**src/rtl/mips_pkg.sv**
```systemverilog
// Shared definitions for the pipelined MIPS datapath: immediate extension
// modes and the skid-buffer occupancy encoding.
package mips_pkg;

  localparam logic [1:0] MODE_SIGN   = 2'b00;
  localparam logic [1:0] MODE_ZERO   = 2'b01;
  localparam logic [1:0] MODE_UPPER  = 2'b10;
  localparam logic [1:0] MODE_BRANCH = 2'b11;

  typedef enum logic [1:0] {
    EMPTY = 2'b00,
    ONE   = 2'b01,
    FULL  = 2'b10
  } skid_state_t;

endpackage

```
**src/rtl/imm_extend_comb.sv**
```systemverilog
// Pure combinational immediate extender (sign / zero / LUI / branch offset),
// shared by the pipelined stage and the single-cycle core.
module imm_extend_comb
  import mips_pkg::*;
#(
  parameter int IN_W  = 16,
  parameter int OUT_W = 32
) (
  input  logic [IN_W-1:0]  imm_i,
  input  logic [1:0]       mode_i,
  output logic [OUT_W-1:0] ext_o
);

  localparam int PAD_W = OUT_W - IN_W;

  logic [OUT_W-1:0] sext;

  always_comb begin
    sext  = {{PAD_W{imm_i[IN_W-1]}}, imm_i};
    ext_o = sext;
    case (mode_i)
      MODE_SIGN:   ext_o = sext;
      MODE_ZERO:   ext_o = {{PAD_W{1'b0}}, imm_i};
      MODE_UPPER:  ext_o = {imm_i, {PAD_W{1'b0}}};
      // Branch offset: word-aligned, the two top sign bits fall off.
      default:     ext_o = {sext[OUT_W-3:0], 2'b00};
    endcase
  end

endmodule

```
**src/rtl/imm_extend_stage.sv**
```systemverilog
// Registered immediate-extension stage between decode and execute, with a
// two-entry skid buffer so the pipeline can stall without losing beats.
module imm_extend_stage
  import mips_pkg::*;
#(
  parameter int IN_W  = 16,
  parameter int OUT_W = 32,
  parameter int TAG_W = 5
) (
  input  logic             clk,
  input  logic             reset,
  input  logic             in_valid,
  output logic             in_ready,
  input  logic [IN_W-1:0]  in_imm,
  input  logic [1:0]       in_mode,
  input  logic [TAG_W-1:0] in_tag,
  output logic             out_valid,
  input  logic             out_ready,
  output logic [OUT_W-1:0] out_data,
  output logic [TAG_W-1:0] out_tag
);

  if ((IN_W < 1) || (TAG_W < 1) || (OUT_W <= IN_W + 1)) begin : g_bad_params
    $error("imm_extend_stage: need IN_W >= 1, TAG_W >= 1 and OUT_W > IN_W + 1");
  end

  skid_state_t      state_q, state_d;
  logic             rdy_q, rdy_d;
  logic [OUT_W-1:0] out_data_q, out_data_d;
  logic [TAG_W-1:0] out_tag_q, out_tag_d;
  logic [OUT_W-1:0] skid_data_q, skid_data_d;
  logic [TAG_W-1:0] skid_tag_q, skid_tag_d;
  logic [OUT_W-1:0] ext_val;
  logic             in_fire, out_fire;

  imm_extend_comb #(
    .IN_W  (IN_W),
    .OUT_W (OUT_W)
  ) u_ext (
    .imm_i  (in_imm),
    .mode_i (in_mode),
    .ext_o  (ext_val)
  );

  // Ready comes from a register so it never depends on out_ready.
  assign in_ready  = rdy_q & ~reset;
  assign out_valid = (state_q != EMPTY);
  assign out_data  = out_data_q;
  assign out_tag   = out_tag_q;
  assign in_fire   = in_valid & in_ready;
  assign out_fire  = out_valid & out_ready;

  always_comb begin
    state_d     = state_q;
    out_data_d  = out_data_q;
    out_tag_d   = out_tag_q;
    skid_data_d = skid_data_q;
    skid_tag_d  = skid_tag_q;
    case (state_q)
      EMPTY: begin
        if (in_fire) begin
          state_d    = ONE;
          out_data_d = ext_val;
          out_tag_d  = in_tag;
        end
      end
      ONE: begin
        if (in_fire && out_fire) begin
          out_data_d = ext_val;
          out_tag_d  = in_tag;
        end else if (in_fire) begin
          state_d     = FULL;
          skid_data_d = ext_val;
          skid_tag_d  = in_tag;
        end else if (out_fire) begin
          state_d = EMPTY;
        end
      end
      FULL: begin
        if (out_fire) begin
          state_d    = ONE;
          out_data_d = skid_data_q;
          out_tag_d  = skid_tag_q;
        end
      end
      default: state_d = EMPTY;
    endcase
    rdy_d = (state_d != FULL);
  end

  always_ff @(posedge clk) begin
    if (reset) begin
      state_q     <= EMPTY;
      rdy_q       <= 1'b0;
      out_data_q  <= '0;
      out_tag_q   <= '0;
      skid_data_q <= '0;
      skid_tag_q  <= '0;
    end else begin
      state_q     <= state_d;
      rdy_q       <= rdy_d;
      out_data_q  <= out_data_d;
      out_tag_q   <= out_tag_d;
      skid_data_q <= skid_data_d;
      skid_tag_q  <= skid_tag_d;
    end
  end

endmodule

```
**config.mk**
```make
export PLATFORM = asap7
export DESIGN_NAME = imm_extend_stage
export DESIGN_NICKNAME = d
export VERILOG_FILES = /design/src/rtl/mips_pkg.sv /design/src/rtl/imm_extend_comb.sv /design/src/rtl/imm_extend_stage.sv
export SDC_FILE = /design/constraint.sdc
export NUM_CORES = 1
export LEC_CHECK = 0
export BUFFER_PORTS_ARGS = -buffer_cell BUFx2_ASAP7_75t_R
export CORE_AREA = 1.2 1.2 11.4 11.6
export CORNER = TC
export DETAILED_ROUTE_END_ITERATION = 10
export DIE_AREA = 0 0 12.6 12.8
export PLACE_DENSITY = 0.83
export SYNTH_ARGS = -nofsm -noshare
export SYNTH_HDL_FRONTEND = slang
export SYNTH_SLANG_ARGS = --single-unit
```
**constraint.sdc**
```tcl
# times in ps, capacitances in fF
create_clock -name clk -period 341 [get_ports clk]
set_input_delay 68.2 -clock clk [delete_from_list [all_inputs] [get_ports clk]]
set_output_delay 68.2 -clock clk [all_outputs]
set_load 0.5 [all_outputs]
```
==> run summary <==
Final HPWL DP - 776.1 µm
Peak VDD IR - 2739 µV
Initial Utilization - 58.24%
DIE HEIGHT - 12.80 µm
Post-synthesis sequential area ratio - 38.02%
CP delay by family, top - simple AND/OR/NAND/NOR gates
Pin count of the biggest net entering global routing - 83
Synthesized instance count - 459
DRT iter0 DRCs - 156
Clock slew at reported path FFs - 43 ps
Io pins - 66
CP max-delay cell - DFFHQNx1
Pleak - 56.17 nW
Fin area - 63.50 µm²
WP data arrival - 344 ps
RePlAce Congestion - 0.5819
Yosys Warn Count - 1
Root buf cell - BUFx2
R2r setup slk - 47 ps
Yosys reg bits - 77
Critical path type - register to register
Post-DRT Antenna Nets - 0
Mapped Nets - 486
Core outline area - 101.4 µm²
Final min period - 293.7 ps
TritonRoute pass-1 iters - 4
Netlist cell types - 30
TritonCTS clock tree - done
Ratio of cells with drive above 1 in the final layout - 26.93%
Worst Path Required - 392 ps
Number of port buffers - 65
CP Capture Type - register
CTS Sinks - 77
Placement Cell Area - 62.26 µm²
Final worst-path cycle share - 86.13%
Final Skew - 7.149 ps
# hold bufs at CTS - 0
H-tree depth - 3
GRT Overall Usage - 8.510%
Clock Path Buffers - 2
Die Wd - 12.60 µm
Vias per std cell - 7.192
Final wirelength - 1114 µm
Global-route wire length before repair - 1834 µm
Post_cts resized - 0
Crit path launch type - register
Diode count - 0
Synthesis-to-finish area growth - 7.504%
Max-slew violations - 0
Postcts setup bufs - 0
Mean post-synth cell area - 0.1287 µm²
Hold Crit Class - input pin to register
TritonCTS Buffers - 9
CP max stage delay - 70 ps
CP Cell Sequence - INVx2 > AND4x1 > NAND2x2 > BUFx6f > AO21x1 > AOI21x1
Worst-margin pin slew - 174.2 ps
Worst Path Buf+Inv - 2
DRC Markers - 0
Slew Limit Headroom - 45.57%
Gr ovfl total - 0
Wire per inst - 1.924 µm
Post-route setup TNS - 0 ps
Status - finished clean
Power after layout - 500.5 µW
Final setup vio count - 0
Total number of vias - 4164
Placement Rows - 37
Power Density - 7883 nW/µm²
Max Fclk - 3405 MHz
Post-layout nets - 527
Synthesized area - 59.06 µm²
DIE AREA - 161.3 µm²
Post-layout util - 62.61%
Max Cap Viol - 0
Final hold viol count - 0
Unrepaired setup endpoints after global routing - no
CP max FO - 55
Clk Latency, worst-skew pair - 68 ps
Vias in the first global route - 3835
flip-flops by register name, summed over array words and instances, names as in the netlist:
name,count
out_data,32
rdy_q,1
out_tag,5
skid_tag_q,5
skid_data_q,32
state_q,2
per-stage QoR:
stage          cells  hold WS [ps]  worst slack, ps
6_report         579         24.31            47.31
3_3_place_gp     563         58.21            39.75
3_5_place_dp     563         58.32            36.03
5_1_grt          579         18.74            38.61
4_1_cts          579         23.38            57.01
2_1_floorplan    459         56.34            89.02
cell type report:
class / count / area [µm²]
Clock buffer: 11 / 0.8019
Clock inverter: 5 / 0.4374
Fill cell: 572 / 37.92
Inverter: 58 / 2.581
Multi-Input combinational cell: 281 / 29.51
Sequential cell: 77 / 22.45
Tap cell: 74 / 2.158
Timing Repair Buffer: 73 / 5.555
synthesized netlist by cell type:
cell type	count	area (µm²)
OA211x2	23	2.683
OA21x2	11	1.123
AO21x1	70	6.124
INVx2	1	0.05832
AO221x1	6	0.8748
OA222x2	1	0.1750
NAND2x2	1	0.1458
AND2x2	5	0.4374
INVx3	1	0.07290
BUFx6f	3	0.4374
AOI22x1	2	0.2916
BUFx2	26	1.895
NAND2x1	26	2.274
NOR2x1	10	0.8748
AOI21x1	33	3.849
BUFx12f	5	1.312
AND2x4	3	0.4374
AND4x1	1	0.1021
AO22x1	12	1.575
BUFx4f	1	0.1166
BUFx3	6	0.5249
OR4x1	28	2.858
AOI211x1	6	1.050
INVx1	56	2.449
OR2x2	1	0.08748
DFFHQNx1	77	22.45
AND3x1	3	0.2624
OR3x1	9	0.7873
OAI21x1	30	3.499
BUFx5	2	0.2333
cell families after synthesis:
group	after synthesis	synth area share (%)
buffers and inverters	101	12.02
and+or+nand+nor	87	14.00
AOI/OAI and AO/OA	194	35.97
DFF	77	38.02
worst min-delay path, cell delays in order:
cell and delay, ps:
BUFx2 19, AOI21x1 16, AOI21x1 10
cells in the final DEF (no fill, tap or decap), types with 2 or more instances in the layout:
cell type / instances
AND3x1: 3
BUFx6f: 2
DFFHQNx1: 77
AOI22x1: 2
NAND2x1: 26
OR3x1: 9
OR4x1: 28
OA211x2: 23
INVx1: 56
AOI21x1: 33
AO22x1: 12
BUFx2: 76
NOR2x1: 10
AND2x2: 5
OA21x2: 11
BUFx3: 6
AO221x1: 6
OAI21x1: 30
AND2x4: 3
INVx3: 4
AOI211x1: 6
AO21x1: 70
final timing paths:
path,startpoint,to,depth (start not counted)
hold reg to reg,out_data[31]$_SDFFE_PP0P_,out_data[31]$_SDFFE_PP0P_,1
setup reg to reg,rdy_q$_SDFF_PP0_,skid_data_q[28]$_SDFFE_PP0P_,6
setup / recovery,rdy_q$_SDFF_PP0_,skid_data_q[28]$_SDFFE_PP0P_,6
hold / removal,in_imm[11],skid_data_q[27]$_SDFFE_PP0P_,3
where the power goes:
part	internal (mW)	switching, mW	total, mW	leakage [nW]
Combinational	0.0352	0.0451	0.0804	37.9
Sequential	0.277	0.00504	0.282	17.0
Clock	0.0398	0.0985	0.138	1.26
routing by layer:
metal  wire, µm  track usage, %  share of wire [%]
M2          424           19.64                 38
M3          541           16.68                 49
M4          116           2.926                 10
M5           32           2.150                2.9
M6            0               0                  0
M7            0               0                  0
No activity file was read; power rests on OpenSTA's default activity.
